==> src/rtl/hw2_bist_pkg.sv <==
// Shared widths, FSM state type, LFSR taps and golden model for the hw2 datapath BIST.
// The optional HW2_BIST_FAIL_CAPTURE_EN build needs nothing from this package beyond these items.
package hw2_bist_pkg;

  localparam int A_W    = 8;
  localparam int D_W    = 16;
  localparam int CNT_W  = 16;
  localparam int LFSR_W = 32;

  // x^32 + x^22 + x^2 + x + 1 in right-shifting Galois form
  localparam logic [LFSR_W-1:0] LFSR_TAPS = 32'h8020_0003;

  typedef enum logic [1:0] {
    ST_IDLE  = 2'd0,
    ST_RUN   = 2'd1,
    ST_DRAIN = 2'd2,
    ST_DONE  = 2'd3
  } state_t;

  // 9-bit add/sub (borrow wraps) times c, truncated to the 16-bit datapath result
  function automatic logic [D_W-1:0] hw2_golden(
    input logic [A_W-1:0] a,
    input logic [A_W-1:0] b,
    input logic [A_W-1:0] c,
    input logic           s
  );
    logic [A_W:0] sum9;
    sum9 = s ? ({1'b0, a} + {1'b0, b}) : ({1'b0, a} - {1'b0, b});
    return {{(D_W-A_W-1){1'b0}}, sum9} * {{(D_W-A_W){1'b0}}, c};
  endfunction

endpackage

==> src/rtl/hw2_bist_lfsr.sv <==
// 32-bit Galois LFSR for the hw2 BIST; presents the fields of the state it will hold after this edge.
module hw2_bist_lfsr
  import hw2_bist_pkg::*;
(
  input  logic              CLK,
  input  logic              reset,
  input  logic [LFSR_W-1:0] seed,
  input  logic              load,
  input  logic              step,
  output logic [A_W-1:0]    a_nxt,
  output logic [A_W-1:0]    b_nxt,
  output logic [A_W-1:0]    c_nxt,
  output logic              s_nxt
);

  logic [LFSR_W-1:0] q;
  logic [LFSR_W-1:0] q_nxt;

  always_comb begin
    q_nxt = load ? seed : ((q >> 1) ^ (q[0] ? LFSR_TAPS : '0));
  end

  always_ff @(posedge CLK) begin
    if (reset) begin
      q <= seed;
    end else if (load || step) begin
      q <= q_nxt;
    end
  end

  assign a_nxt = q_nxt[7:0];
  assign b_nxt = q_nxt[15:8];
  assign s_nxt = q_nxt[16];
  assign c_nxt = q_nxt[31:24];

endmodule

==> src/rtl/hw2_bist_ctrl.sv <==
// Stimulus generator and response checker for the hw2 datapath d = ((s ? a+b : a-b) * c)[15:0].
// Define HW2_BIST_FAIL_CAPTURE_EN to add first-failure capture outputs fail_idx/fail_exp/fail_act.
module hw2_bist_ctrl
  import hw2_bist_pkg::*;
#(
  parameter int          NUM_VEC = 301,
  parameter int          DUT_LAT = 0,
  parameter logic [31:0] SEED    = 32'h1D87_2B41
) (
  input  logic             CLK,
  input  logic             reset,
  input  logic             start,
  output logic [A_W-1:0]   a,
  output logic [A_W-1:0]   b,
  output logic [A_W-1:0]   c,
  output logic             s,
  output logic             vec_vld,
  input  logic [D_W-1:0]   d,
  output logic             busy,
  output logic             done,
  output logic             pass,
  output logic [CNT_W-1:0] err_cnt,
`ifdef HW2_BIST_FAIL_CAPTURE_EN
  output logic [CNT_W-1:0] fail_idx,
  output logic [D_W-1:0]   fail_exp,
  output logic [D_W-1:0]   fail_act,
`endif
  output state_t           dbg_state
);

  state_t           state, state_nxt;
  logic             start_acc, last_vec, load_vec, drain_end;
  logic [CNT_W-1:0] vec_idx, vec_idx_nxt, drain_cnt;
  logic [A_W-1:0]   a_gen, b_gen, c_raw, c_gen;
  logic             s_gen;
  logic [D_W-1:0]   exp_cur, exp_chk;
  logic             vld_chk, mismatch;

  assign start_acc   = start && (state == ST_IDLE || state == ST_DONE);
  assign last_vec    = (vec_idx == CNT_W'(NUM_VEC - 1));
  assign drain_end   = (drain_cnt == CNT_W'(DUT_LAT));
  assign load_vec    = start_acc || (state == ST_RUN && !last_vec);
  assign vec_idx_nxt = start_acc ? '0 : vec_idx + 1'b1;

  always_ff @(posedge CLK) begin
    if (reset) state <= ST_IDLE;
    else       state <= state_nxt;
  end

  always_comb begin
    state_nxt = state;
    case (state)
      ST_IDLE, ST_DONE: if (start)     state_nxt = ST_RUN;
      ST_RUN:           if (last_vec)  state_nxt = ST_DRAIN;
      ST_DRAIN:         if (drain_end) state_nxt = ST_DONE;
      default:                         state_nxt = ST_IDLE;
    endcase
  end

  hw2_bist_lfsr u_lfsr (
    .CLK   (CLK),
    .reset (reset),
    .seed  (SEED),
    .load  (start_acc),
    .step  (state == ST_RUN && !last_vec),
    .a_nxt (a_gen),
    .b_nxt (b_gen),
    .c_nxt (c_raw),
    .s_nxt (s_gen)
  );

  // First half of the run exercises c=0; the second half never multiplies by zero.
  always_comb begin
    c_gen = c_raw;
    if (vec_idx_nxt < CNT_W'(NUM_VEC / 2)) c_gen = '0;
    else if (c_raw == '0)                  c_gen = A_W'(1);
  end

  // vec_vld: a/b/c/s hold one live vector for exactly the cycle it is high; no back-pressure.
  always_ff @(posedge CLK) begin
    if (reset) begin
      a         <= '0;
      b         <= '0;
      c         <= '0;
      s         <= 1'b0;
      vec_vld   <= 1'b0;
      vec_idx   <= '0;
      drain_cnt <= '0;
    end else begin
      if (load_vec) begin
        a       <= a_gen;
        b       <= b_gen;
        c       <= c_gen;
        s       <= s_gen;
        vec_idx <= vec_idx_nxt;
      end
      vec_vld   <= load_vec;
      drain_cnt <= (state == ST_DRAIN) ? drain_cnt + 1'b1 : '0;
    end
  end

  assign exp_cur = hw2_golden(a, b, c, s);

  if (DUT_LAT == 0) begin : g_nodly
    assign exp_chk = exp_cur;
    assign vld_chk = vec_vld;
  end else begin : g_dly
    logic [D_W-1:0] exp_dly [DUT_LAT];
    logic           vld_dly [DUT_LAT];
    always_ff @(posedge CLK) begin
      if (reset) begin
        for (int i = 0; i < DUT_LAT; i++) begin
          exp_dly[i] <= '0;
          vld_dly[i] <= 1'b0;
        end
      end else begin
        exp_dly[0] <= exp_cur;
        vld_dly[0] <= vec_vld;
        for (int i = 1; i < DUT_LAT; i++) begin
          exp_dly[i] <= exp_dly[i-1];
          vld_dly[i] <= vld_dly[i-1];
        end
      end
    end
    assign exp_chk = exp_dly[DUT_LAT-1];
    assign vld_chk = vld_dly[DUT_LAT-1];
  end

  // Case inequality so an unknown d is scored as a failure rather than ignored.
  assign mismatch = vld_chk && (d !== exp_chk);

  always_ff @(posedge CLK) begin
    if (reset || start_acc) begin
      err_cnt <= '0;
    end else if (mismatch && err_cnt != '1) begin
      err_cnt <= err_cnt + 1'b1;
    end
  end

`ifdef HW2_BIST_FAIL_CAPTURE_EN
  logic [CNT_W-1:0] chk_idx;

  always_ff @(posedge CLK) begin
    if (reset || start_acc) begin
      chk_idx  <= '0;
      fail_idx <= '1;
      fail_exp <= '0;
      fail_act <= '0;
    end else if (vld_chk) begin
      chk_idx <= chk_idx + 1'b1;
      if (mismatch && err_cnt == '0) begin
        fail_idx <= chk_idx;
        fail_exp <= exp_chk;
        fail_act <= d;
      end
    end
  end
`endif

  assign busy      = (state == ST_RUN) || (state == ST_DRAIN);
  assign done      = (state == ST_DONE);
  assign pass      = done && (err_cnt == '0);
  assign dbg_state = state;

endmodule
==> config.mk <==
export PLATFORM = asap7
export DESIGN_NAME = hw2_bist_ctrl
export DESIGN_NICKNAME = d
export VERILOG_FILES = /design/src/rtl/hw2_bist_pkg.sv /design/src/rtl/hw2_bist_lfsr.sv /design/src/rtl/hw2_bist_ctrl.sv
export SDC_FILE = /design/constraint.sdc
export NUM_CORES = 1
export LEC_CHECK = 0
export ABC_AREA = 1
export BUFFER_PORTS_ARGS = -buffer_cell BUFx2_ASAP7_75t_R
export CAP_MARGIN = 10
export CORE_MARGIN = 1.2
export CORE_UTILIZATION = 45
export CORNER = BC
export CTS_CLUSTER_DIAMETER = 8
export DETAILED_ROUTE_END_ITERATION = 12
export PLACE_DENSITY = 0.74
export SETUP_SLACK_MARGIN = 15.0
export SYNTH_ARGS = -nofsm -noshare
export SYNTH_HDL_FRONTEND = slang
export SYNTH_HIERARCHICAL = 1
export SYNTH_MINIMUM_KEEP_SIZE = 0
export SYNTH_SLANG_ARGS = --single-unit
==> constraint.sdc <==
# times in ps, capacitances in fF
create_clock -name CLK -period 820 [get_ports CLK]
set_clock_uncertainty 20 [all_clocks]
set_input_delay 41 -clock CLK [delete_from_list [all_inputs] [get_ports CLK]]
set_output_delay 41 -clock CLK [all_outputs]
set_load 0.5 [all_outputs]
* After elaboration in Yosys (flattened, before gate mapping)
Cells that the tools add are included.
** Word-level totals
- Flip-flop bits (word level) :: 108
- Input port bits :: 19
- Output and inout bits :: 47
** Operators by class
- $add $sub $neg :: 5
- Multiply operators :: 1
- $lt $le $gt $ge :: 1
- Equality and inequality tests :: 9
- Multiplexer cells :: 10
- Bitwise gates (word level) :: 2
- Reductions and logical operators :: 17
** Operators with widths (number)
- 2-to-1 mux 32 bit :: 2
- adder 16 x 1 -> 16 bit, second input constant :: 3
- logical NOT 16 bit :: 2
- bitwise XOR 31 x 32 -> 32 bit :: 1
- == test 16 x 9 -> 1 bit, second input constant :: 1
- < comparator 16 x 8 -> 1 bit, second input constant :: 1
- multiplier 9 x 8 -> 16 bit :: 1
- 2-to-1 mux 16 bit :: 1
- 2-to-1 mux 8 bit :: 2
- inequality test 16 bit, second input constant :: 1
- case inequality test 16 bit :: 1
- adder 8 x 8 -> 9 bit :: 1
- 2-to-1 mux 9 bit :: 1
- subtractor 8 x 8 -> 9 bit :: 1
- logical NOT 8 bit :: 1
- 2-to-1 mux 2 bit :: 3
- inequality test 2 bit, second input constant :: 3
- one-hot mux 2 bit (3 select lines) :: 1
- logical AND 1 bit :: 5
- == test 2 bit, second input constant :: 2
- logical OR 1 bit :: 4
- OR reduction 2 bit :: 2
- AND reduction 3 bit :: 1
- == test 2 x 1 -> 1 bit, second input constant :: 1
- 3 further kinds :: 3

* Depth between registers and ports, before layout
Gate-level depths: netlist (run 1).
- Depth after elaboration :: 7
- Mapped depth :: 37

* Cells and area by module
The synthesis (run 1) kept the hierarchy.
** By module, submodules not included
- hw2_bist_ctrl :: times used 1, cells each 957, area an instance 107.644 µm²
- hw2_bist_lfsr :: times used 1, cells each 287, area an instance 33.359 µm²

* Least setup slack after synthesis (run 1)
No wires, ideal clock.
- Path kind :: reg2reg
- Start point :: reg s
- End point :: reg err_cnt[8]
- Library setup time :: 15.3 ps
- Arrival :: 671.0 ps
- Required time :: 784.7 ps
- Setup slack :: 113.8 ps
- Cell stages (with the launch flop) :: 38
- Clock period less this slack :: 706.2 ps
- Cell sequence :: DFFHQNx1 -> BUFx4f -> BUFx3 -> NOR2x1 -> AOI21x1 -> FAx1 -> INVx1 -> AOI21x1 -> INVx2 -> NAND2x1 -> AND2x2 -> XOR2x2 -> AO32x1 -> FAx1 -> INVx1 -> FAx1 -> INVx1 -> FAx1 -> [2 not listed] -> AOI21x1 -> AOI21x1 -> INVx1 -> FAx1 -> XOR2x2 -> AND3x1 -> NAND2x1 -> NOR3x1 -> NAND3x1 -> NOR3x1 -> NAND3x1 -> NOR2x1 -> NAND3x1 -> NOR2x1 -> AOI21x1 -> BUFx3 -> AOI21x1 -> NOR2x1
** On the way
- Cells in the longest elaborated chain, start to end :: 5
** RTL lines
- start: declaration :: RTL line hw2_bist_ctrl.sv:16 : output logic s,
- start signal: assignment :: RTL line hw2_bist_ctrl.sv:94 : s <= s_gen;
- 2-to-1 mux 9 bit :: RTL line hw2_bist_pkg.sv:28 : sum9 = s ? ({1'b0, a} + {1'b0, b}) : ({1'b0, a} - {1'b0, b});
- multiplier 9 x 8 -> 16 bit :: RTL line hw2_bist_pkg.sv:29 : return {{(D_W-A_W-1){1'b0}}, sum9} * {{(D_W-A_W){1'b0}}, c};
- case inequality test 16 bit :: RTL line hw2_bist_ctrl.sv:130 : assign mismatch = vld_chk && (d !== exp_chk);
- logical AND 1 bit :: RTL line hw2_bist_ctrl.sv:130
- logical AND 1 bit :: RTL line hw2_bist_ctrl.sv:135 : end else if (mismatch && err_cnt != '1) begin
- end signal: assignment :: RTL line hw2_bist_ctrl.sv:136 : err_cnt <= err_cnt + 1'b1;
- end: declaration :: RTL line hw2_bist_ctrl.sv:22 : output logic [CNT_W-1:0] err_cnt,
No other way between the ends.
A chain may end at the register's enable or synchronous reset.

* Worst setup path in the final report (run 1)
- Start point :: reg b[0]
- End point :: reg err_cnt[15]
** On the way
- Cells in the longest elaborated chain, start to end :: 6
** RTL lines
- start: declaration :: RTL line hw2_bist_ctrl.sv:14 : output logic [A_W-1:0] b,
- start signal: assignment :: RTL line hw2_bist_ctrl.sv:92 : b <= b_gen;
- subtractor 8 x 8 -> 9 bit or adder 8 x 8 -> 9 bit (tied branches) :: RTL line hw2_bist_pkg.sv:28
- 2-to-1 mux 9 bit (*) :: RTL line hw2_bist_pkg.sv:28
- multiplier 9 x 8 -> 16 bit (*) :: RTL line hw2_bist_pkg.sv:29
- case inequality test 16 bit (*) :: RTL line hw2_bist_ctrl.sv:130
- logical AND 1 bit (*) :: RTL line hw2_bist_ctrl.sv:130
- logical AND 1 bit (*) :: RTL line hw2_bist_ctrl.sv:135
Mark *: on every way between the ends. The rest lies on a longest branch, timed or not.

==> results.toml, run 1 <==
[critical_path]
critPathMaxStageDelay_ps = 61
required_ps = 840
cp.arrival_ps = 784
crit_buf_inv = 7
critical_path.max_fanout = 16
worst-r2r-setup-slack_ps = 56
crit_family = "simple AND/OR/NAND/NOR gates"
r2r_cells = 35
critical_path_class = "flip-flop to flip-flop"
rr_startpoint = "b[0]"
worst_setup_path_end_kind = "flip-flop"
start_kind = "flip-flop"
reg2reg_to = "err_cnt[15]"
slowest_stage = "DFFHQNx1"
crit_top_cell = "AOI21x1"
critPathLaunch = "b[0]"

[logic_synthesis]
synth-async-reset-ratio = 0
yosys.area.top_type_share = 0.223
syn_area_per_cell_um2 = 0.113
ys_warn_count = 33
syn-cell-area_um2 = 141
synth.area.top_cells = "DFFHQNx1 (22%), NOR2x1 (9.1%), NAND2x1 (8.9%), XOR2x2 (7.2%), INVx1 (6.4%)"
synth_seq_area_share = 0.223
ys_ff_latch = 108
synth.distinct_cells = 38
yosys.area.top_type = "DFFHQNx1"
ys_dominant_reg_cell = "DFFHQNx1"
postSynthCellCount = 1244

[cts]
cts_setup_buffers = 0
ctsHtreeMaxLevel = 3
clock-sinks = 108
cts_buffers = 9
cts_tree = "built"
cts_resized = 0
clock_tree.root_cell = "BUFx4"
clk_latency_ps = 53
clockBufferDepth = 2
cts.hold.buffers_added = 0
clk_pin_slew_ps = 25

[place]
gp_congestion = 0.563
dp_cells = 1452
dpl-instance-area_um2 = 148
portBuffers = 65
hpwl_um = 1840

[pwr]
combPwrFrac = 0.744
power.density_nw_per_um2 = 12700
p_sw_uw = 970
vdd_drop_max_uv = 3080
p_clk_frac = 0.064
seqPwrFrac = 0.192
swShare = 0.509
leakagePower_uw = 0.0965
intPower_uw = 935

[route]
m4_length_um = 118
vias_per_cell = 6.31
wl_m2_um = 930
route.antenna.remaining_nets = 0
routed_wl_um = 2300
wire_per_inst_um = 1.57
drtPass1Iterations = 4
num_vias = 9266
drc = 0
highest_layer = "M5"
dr_wl_m3_um = 1200
drt_iter0_drc = 143

[die]
fp.coreArea_um2 = 310
dieWidth_um = 20.1
die-area_um2 = 404
rows = 65
floorplan.initialDensity = 0.455
dieHeight_um = 20.1
ios = 66

[global_route]
grt_pass1_wl_um = 3950
first_global_vias = 8843
grt_max_degree = 63
grtUsageTotal = 0.0715
grt_overflow = 0

[timing]
slew_headroom = 0.416
hold_viol_final = 0
setup_viol = 0
hold_ws_ps = 10.9
final.setup.tns_ps = 0
period_needed_ps = 764
maxSlewViolCount = 0
rsz0062_at_grt = "false"
fmax_mhz = 1310
worst_slew_pin_slew_ps = 187
period_share = 0.932

[job]
cap_viol_max_count = 0

[layout]
fillers = 1605
n_antenna_cell = 0
synthToLayoutAreaGrowth_pct = 6.21
final_area_um2 = 150
fin_cells = 1468
utilization = 0.483
final_net_count = 1393
drive_above_1_share = 0.250

[min_path]
min_path_cells = 4
min_to = "vec_idx[1]"
hp-class = "input port to flip-flop"
hold_start = "start"

[status]
status = "completed"
[cell type report]
type,count,area [um^2],area share
tie cells,57,2.49,0.0166
flip-flops and latches,108,31.5,0.210
clock inverters,5,0.510,0.00341
clock buffers,11,1.43,0.00954
well taps,130,3.79,0.0253
inverters,217,9.65,0.0644
multi-input cells,871,95.3,0.636
repair buffers,69,5.09,0.0340
[synthesized netlist by cell type, types with 3 or more instances]
cell / instances
INVx2: 9
XOR2x2: 63
OAI21x1: 68
INVx1: 207
MAJx2: 3
NAND2x1: 143
AO32x1: 4
AND5x1: 5
FAx1: 41
AND4x1: 8
OR4x1: 6
AO21x1: 71
BUFx3: 5
OA21x2: 64
OR2x2: 6
OA211x2: 6
NAND3x1: 16
BUFx2: 29
NOR2x1: 147
AOI21x1: 76
XNOR2x2: 14
BUFx6f: 8
AND3x1: 36
NAND2x2: 9
DFFHQNx1: 108
NOR3x1: 8
AND2x2: 70
[through the flow]
step | total power [uW] | setup WS [ps]
2_1_floorplan | 1690 | 114
3_3_place_gp | 1780 | 64.4
3_5_place_dp | 1790 | 53.0
4_1_cts | 1910 | 52.8
5_1_grt | 1980 | 19.6
6_report | 1900 | 55.6
[worst reg2reg max path, delay by kind of cell (launching register included)]
kind	cells	stage delay (ps)
and+or+nand+nor	13	184
adders and majority gates	5	166
buffers and inverters	7	121
AOI/OAI and AO/OA	7	118
xor gates and xnor gates	3	84
DFF	1	61
[sequential cells by signal, indices dropped and copies added (netlist names), 2 cells and up]
name       count
err_cnt       16
drain_cnt     16
c              8
dbg_state      2
u_lfsr/q      32
a              8
vec_idx       16
b              8
[power by group through the flow]
stage          Sequential (uW)  Combinational, uW  Clock [uW]
2_1_floorplan              357               1330           0
3_3_place_gp               374               1410           0
3_5_place_dp               375               1420           0
4_1_cts                    366               1420         124
5_1_grt                    370               1480         130
6_report                   366               1420         122
[cell usage in the layout, fill, tap and decap left out, drive strengths merged]
cell type | netlist | routed
INV | 217 | 222
NAND2 | 152 | 152
NOR2 | 149 | 149
DFFHQN | 108 | 108
BUF | 46 | 80
AOI21 | 76 | 76
AO21 | 71 | 71
AND2 | 71 | 71
OAI21 | 68 | 68
OA21 | 64 | 64
XOR2 | 63 | 63
FA | 41 | 41
AND3 | 36 | 36
TIELO | 1 | 32
TIEHI | 1 | 25
NAND3 | 16 | 16
XNOR2 | 14 | 14
NOR3 | 9 | 9
AND4 | 8 | 8
OR2 | 6 | 6
OA211 | 6 | 6
OR4 | 6 | 6
AND5 | 5 | 5
AO32 | 4 | 4
MAJ | 3 | 3
AO221 | 1 | 1
OR3 | 1 | 1
AOI211 | 1 | 1
[logic make-up after synthesis]
| family | share of synthesized area |
|---|---|
| DFF | 0.223 |
| adders and majority gates | 0.0621 |
| AOI/OAI and AO/OA | 0.220 |
| buffers and inverters | 0.100 |
| and+or+nand+nor | 0.306 |
| xor gates and xnor gates | 0.0876 |
| other | 0.000620 |
[layer usage]
layer,up-vias,GRT usage
M4,52,0.0137
M6,0,0
M5,0,0.0163
M7,-,0
M1,3925,-
M3,266,0.154
M2,5023,0.161
[worst max-delay path by stage]
stage	cells after the start	slack (ps)	to
4_1_cts	35	53	err_cnt[15]
6_report	35	56	err_cnt[15]
2_1_floorplan	37	114	err_cnt[8]
3_5_place_dp	35	53	err_cnt[1]
3_3_place_gp	35	64	err_cnt[1]
5_1_grt	35	20	err_cnt[15]
No activity file was read; power rests on OpenSTA's default activity.
==> run 2, diff against run 1 <==
--- a/config.mk
+++ b/config.mk
@@ -6,7 +6,7 @@
 export NUM_CORES = 1
 export LEC_CHECK = 0
 export ABC_AREA = 1
-export BUFFER_PORTS_ARGS = -buffer_cell BUFx2_ASAP7_75t_R
+export BUFFER_PORTS_ARGS = -buffer_cell BUFx4_ASAP7_75t_R
 export CAP_MARGIN = 10
 export CORE_MARGIN = 1.2
 export CORE_UTILIZATION = 45
==> run 2 against run 1 <==
Net effect:
- routed wire length rose by 1.8%
- global-route usage rose by 0.15 points
- register-to-register slack barely moved
- sequential power barely moved
- first-iteration DRC count fell by 36%
- maximum frequency barely moved
- count of clock-buffer cells in the layout did not move
- clock power rose by 8%
- core utilization rose by 0.64 points
- non-clock buffer count fell by 1
- total power rose by 1.4%
- sequential cell count did not move
- largest power group unchanged
- highest routed layer unchanged
==> results.toml, run 2 (same netlist as run 1, synthesis figures left out) <==
[status]
status = "completed"

[critical_path]
slowest_stage = "DFFHQNx1"
critical_path.max_fanout = 16
crit_buf_inv = 7
r2r_cells = 35
crit_top_cell = "AOI21x1"
critical_path_class = "flip-flop to flip-flop"
cp.arrival_ps = 784
required_ps = 840
crit_family = "simple AND/OR/NAND/NOR gates"
critPathMaxStageDelay_ps = 61
rr_startpoint = "b[0]"
reg2reg_to = "err_cnt[15]"
worst-r2r-setup-slack_ps = 56
worst_setup_path_end_kind = "flip-flop"
start_kind = "flip-flop"

[route]
drc = 0
routed_wl_um = 2340
drtPass1Iterations = 4
dr_wl_m3_um = 1230
drt_iter0_drc = 91
wire_per_inst_um = 1.60
wl_m2_um = 936
num_vias = 9279
m4_length_um = 117
route.antenna.remaining_nets = 0
vias_per_cell = 6.33

[timing]
hold_viol_final = 0
final.setup.tns_ps = 0
rsz0062_at_grt = "false"
fmax_mhz = 1310
setup_viol = 0
setup_slack_ps = 55.6
worst_slew_pin_slew_ps = 173
slew_headroom = 0.460
period_needed_ps = 764
period_share = 0.932
maxSlewViolCount = 0

[place]
portBuffers = 65
dpl-instance-area_um2 = 150
gp_congestion = 0.574
hpwl_um = 1880
dp_slack_ps = 53.5
dp_cells = 1451

[die]
die-area_um2 = 404
fp.coreArea_um2 = 310
dieWidth_um = 20.1
dieHeight_um = 20.1
rows = 65
floorplan.initialDensity = 0.455
ios = 66

[layout]
n_antenna_cell = 0
regMostFlops = "u_lfsr/q"
synthToLayoutAreaGrowth_pct = 7.62
largest_reg_flops = 32
fin_cells = 1466
final_cell_mix = "INVx1 (207), NOR2x1 (147), NAND2x1 (143)"
final_area_um2 = 152
mostFrequentLayoutCell = "INVx1"
final_net_count = 1392
drive_above_1_share = 0.249

[pwr]
p_clk_frac = 0.068
leakagePower_uw = 0.0988
power.density_nw_per_um2 = 12700
combPwrFrac = 0.742
intPower_uw = 963
seqPwrFrac = 0.190
p_sw_uw = 969
vdd_drop_max_uv = 3470
swShare = 0.501

[cts]
clock_tree.root_cell = "BUFx4"
clock-sinks = 108
cts_tree = "built"
cts_buffers = 9
cts_resized = 0
cts_setup_buffers = 0
cts.hold.buffers_added = 0
clk_pin_slew_ps = 22
clockBufferDepth = 2
clk_latency_ps = 52
ctsHtreeMaxLevel = 3

[min_path]
min_to = "c[6]"
hold_start = "reset"
hp-class = "input port to flip-flop"
min_path_cells = 2

[global_route]
first_global_vias = 9088
grtUsageTotal = 0.0731
grt_max_degree = 63
grt_pass1_wl_um = 4020
grt_overflow = 0

[job]
cap_viol_max_count = 0
[run 2: cell types whose count changed in the layout (fill, tap and decap cells not counted)]
cell / before / now
BUFx2: 66 / 0
BUFx24: 1 / 2
INVx3: 1 / 4
BUFx4: 9 / 74
INVx5: 5 / 1
BUFx3: 4 / 3
[run 2: power by group through the flow]
stage	clock (uW)	combinational (uW)	sequential, uW
2_1_floorplan	0	1330	357
3_3_place_gp	0	1430	375
3_5_place_dp	0	1440	376
4_1_cts	133	1440	367
5_1_grt	139	1500	371
6_report	132	1430	367
[run 2: metal layers]
layer  vias to the layer above  track usage  part of all wire
M1                        3922            -                 -
M2                        5025        0.162              0.40
M3                         275        0.160              0.53
M4                          57       0.0134             0.050
M5                           0       0.0170             0.023
M6                           0            0                 0
M7                           -            0                 0
[run 2: area by class of cell]
cell class | count | area (um^2)
multi-input combinational | 871 | 95.3
timing repair buffer | 68 | 6.90
tap | 130 | 3.79
inverter | 217 | 9.65
fill | 1578 | 158
clock buffer | 11 | 1.79
sequential | 108 | 31.5
tie | 57 | 2.49
clock inverter | 4 | 0.321
[run 2: how the worst max path moves through the flow]
stage               from     endpoint  slack [ps]  depth (start not counted)
finish              b[0]  err_cnt[15]          56                         35
floorplan              s   err_cnt[8]         114                         37
global placement    b[0]   err_cnt[1]          63                         35
detailed placement  b[0]   err_cnt[1]          53                         35
global route        b[1]  err_cnt[15]          21                         35
CTS                 b[0]  err_cnt[15]          53                         35
[run 2: metrics by stage]
| stage | power (uW) | utilization | hold WS [ps] |
|---|---|---|---|
| after floorplan | 1690 | - | 17.1 |
| after global placement | 1800 | 0.483 | 18.9 |
| after detailed placement | 1820 | 0.483 | 19.2 |
| after CTS | 1940 | 0.490 | 4.24 |
| after global routing | 2010 | 0.490 | 5.95 |
| final | 1930 | 0.490 | 7.71 |
==> run 3, diff against run 2 <==
--- a/config.mk
+++ b/config.mk
@@ -5,15 +5,14 @@
 export SDC_FILE = /design/constraint.sdc
 export NUM_CORES = 1
 export LEC_CHECK = 0
-export ABC_AREA = 1
 export BUFFER_PORTS_ARGS = -buffer_cell BUFx4_ASAP7_75t_R
 export CAP_MARGIN = 10
 export CORE_MARGIN = 1.2
-export CORE_UTILIZATION = 45
+export CORE_UTILIZATION = 43
 export CORNER = BC
-export CTS_CLUSTER_DIAMETER = 8
+export CTS_CLUSTER_DIAMETER = 5
 export DETAILED_ROUTE_END_ITERATION = 12
-export PLACE_DENSITY = 0.74
+export PLACE_DENSITY = 0.72
 export SETUP_SLACK_MARGIN = 15.0
 export SYNTH_ARGS = -nofsm -noshare
 export SYNTH_HDL_FRONTEND = slang
==> run 3 against run 2 <==
Net effect:
- setup slack worse by 17 ps
- total power down 47%
- global-route usage down 0.057 points
- synthesized area down 7.8%
- routed wire length up 0.60%
- via count down 2.1%
==> results.toml, run 3 <==
[status]
status = "completed"

[route]
drtPass1Iterations = 4
drt_iter0_drc = 295
num_vias = 9086
drc = 0
wire_per_inst_um = 1.80
vias_per_cell = 6.94
route.antenna.remaining_nets = 0
routed_wl_um = 2360

[logic_synthesis]
synth.most_common_cell = "INVx1"
yosys.area.top_type = "DFFHQNx1"
synth.distinct_cells = 49
yosys.area.top_type_share = 0.242
syn-cell-area_um2 = 130
ys_warn_count = 33
postSynthCellCount = 1078
synth_seq_area_share = 0.242
synth.cells.most_frequent = "INVx1 (134), DFFHQNx1 (108), AND2x2 (79), AO21x1 (77), NAND2x1 (73)"
synth.area.top_cells = "DFFHQNx1 (24%), XNOR2x2 (6.7%), FAx1 (6.4%), OA211x2 (5.7%), AND2x2 (5.3%)"
ys_dominant_reg_cell = "DFFHQNx1"
ys_ff_latch = 108
syn_area_per_cell_um2 = 0.121
synth-async-reset-ratio = 0

[timing]
setup_slack_ps = 38.4
period_needed_ps = 782
rsz0062_at_grt = "true"
hold_ws_ps = 6.43
maxSlewViolCount = 0
fmax_mhz = 1280
setup_viol = 0
slew_headroom = 0.363
period_share = 0.953
hold_viol_final = 0
worst_slew_pin_slew_ps = 204

[global_route]
grt_max_degree = 63
m4_usage = 0.0133
first_global_vias = 8261
m3_usage = 0.152
gr-usage-m2 = 0.168
grtUsageTotal = 0.0725
grt_overflow = 0
grt_pass1_wl_um = 3840
top_usage_layer = "M2"

[pwr]
p_sw_uw = 449
p_clk_frac = 0.112
swShare = 0.442
leakagePower_uw = 0.0964
intPower_uw = 567
vdd_drop_max_uv = 3510
combPwrFrac = 0.608
power.density_nw_per_um2 = 7140
seqPwrFrac = 0.280

[place]
portBuffers = 65
hpwl_um = 1790
dp_slack_ps = -2.72
gp_congestion = 0.546

[min_path]
hp-class = "input port to flip-flop"

[critical_path]
critical_path_class = "flip-flop to flip-flop"
crit_top_cell = "FAx1"
crit_buf_inv = 4
slowest_stage = "FAx1"
worst_setup_path_end_kind = "flip-flop"
critical_path.max_fanout = 10
cp.arrival_ps = 806
critPathMaxStageDelay_ps = 45
start_kind = "flip-flop"
crit_family = "simple AND/OR/NAND/NOR gates"
required_ps = 845

[layout]
final_cell_mix = "INVx1 (133), DFFHQNx1 (108), AND2x2 (79)"
drive_above_1_share = 0.377
largest_reg_flops = 32
regMostFlops = "u_lfsr/q"
fillers = 1455
synthToLayoutAreaGrowth_pct = 9.45
final_net_count = 1238
n_antenna_cell = 0
mostFrequentLayoutCell = "INVx1"

[job]
cap_viol_max_count = 0

[cts]
clockBufferDepth = 2
clk_pin_slew_ps = 25
cts_buffers = 9
ctsHtreeMaxLevel = 3
clock-sinks = 108
clk_latency_ps = 52
clock_tree.root_cell = "BUFx4"
cts_tree = "built"

[die]
fp.coreArea_um2 = 295
rows = 63
ios = 66
floorplan.initialDensity = 0.441
die-area_um2 = 392
dieWidth_um = 19.8
dieHeight_um = 19.8
-- run 3: cell count changes after synthesis, sizes merged, moves of 40 or more --
cell / delta
NOR2: -88
INV: -80
NAND2: -78
AOI21: -66
OAI21: -59
OA211: +57
OA21: -49
XNOR2: +45
XOR2: -40
-- run 3: power groups by stage --
stage	Clock [uW]	Sequential (uW)	Combinational, uW
floorplan	0	290	552
global placement	0	293	612
detailed placement	0	293	614
CTS	115	285	617
global route	121	287	644
finish	114	284	618
-- run 3: repair_timing --
item,4_1_cts,5_1_grt
hold endpoints to repair,1,0
setup buffers,4,5
pin swaps,3,12
hold buffers,3,0
setup endpoints to repair,14,15
cloned,0,2
resized for setup,0,2
-- run 3: per-layer routing --
metal | wire length [um] | vias up | part of all wire
M7 | 0 | - | 0
M4 | 147 | 59 | 0.062
M1 | - | 3679 | -
M6 | 0 | 0 | 0
M2 | 947 | 4990 | 0.40
M3 | 1200 | 358 | 0.51
M5 | 64 | 0 | 0.027
-- run 3: path summary, 6_finish.rpt --
check        slack (ps)            to  cells after the start    startpoint
max                  38    err_cnt[5]                     30          b[0]
min                   6  dbg_state[1]                      4         start
max reg2reg          38    err_cnt[5]                     30          b[0]
min reg2reg          29  drain_cnt[7]                      2  drain_cnt[7]
-- run 3: tightest hold or removal path: stages --
cell and delay (ps):
BUFx4 16, AO21x1 14, AOI21x1 7, BUFx2 12
-- run 3: area by class of cell --
cell class                      count  area [um^2]  area share
Tap cell                          126         3.67      0.0258
Multi-Input combinational cell    779         87.7       0.617
Timing Repair Buffer               86         8.49      0.0596
Inverter                          137         6.07      0.0426
Clock buffer                        9        0.919     0.00645
Clock inverter                      7         1.43      0.0100
Sequential cell                   108         31.5       0.221
Tie cell                           57         2.49      0.0175
-- run 3: kinds of logic (layout without fill, tap and decap cells) --
logic type,after synthesis,in the layout,synth area share
AOI/OAI and AO/OA,235,235,0.201
xor gates and xnor gates,82,82,0.102
adders and majority gates,50,50,0.0735
buffers and inverters,191,239,0.0867
DFF,108,108,0.242
other,2,57,0.000673
and+or+nand+nor,410,412,0.294
-- run 3: metrics by stage --
| stage | util | cell area [um^2] | power, uW | std cells | TNS (ps) |
|---|---|---|---|---|---|
| after floorplan | - | 132 | 842 | 1133 | 0 |
| after global placement | 0.469 | 138 | 905 | 1279 | 0 |
| after detailed placement | 0.469 | 138 | 907 | 1279 | -15.2 |
| after CTS | 0.479 | 141 | 1020 | 1302 | 0 |
| after global routing | 0.483 | 142 | 1050 | 1309 | 0 |
| final | 0.483 | 142 | 1020 | 1309 | 0 |
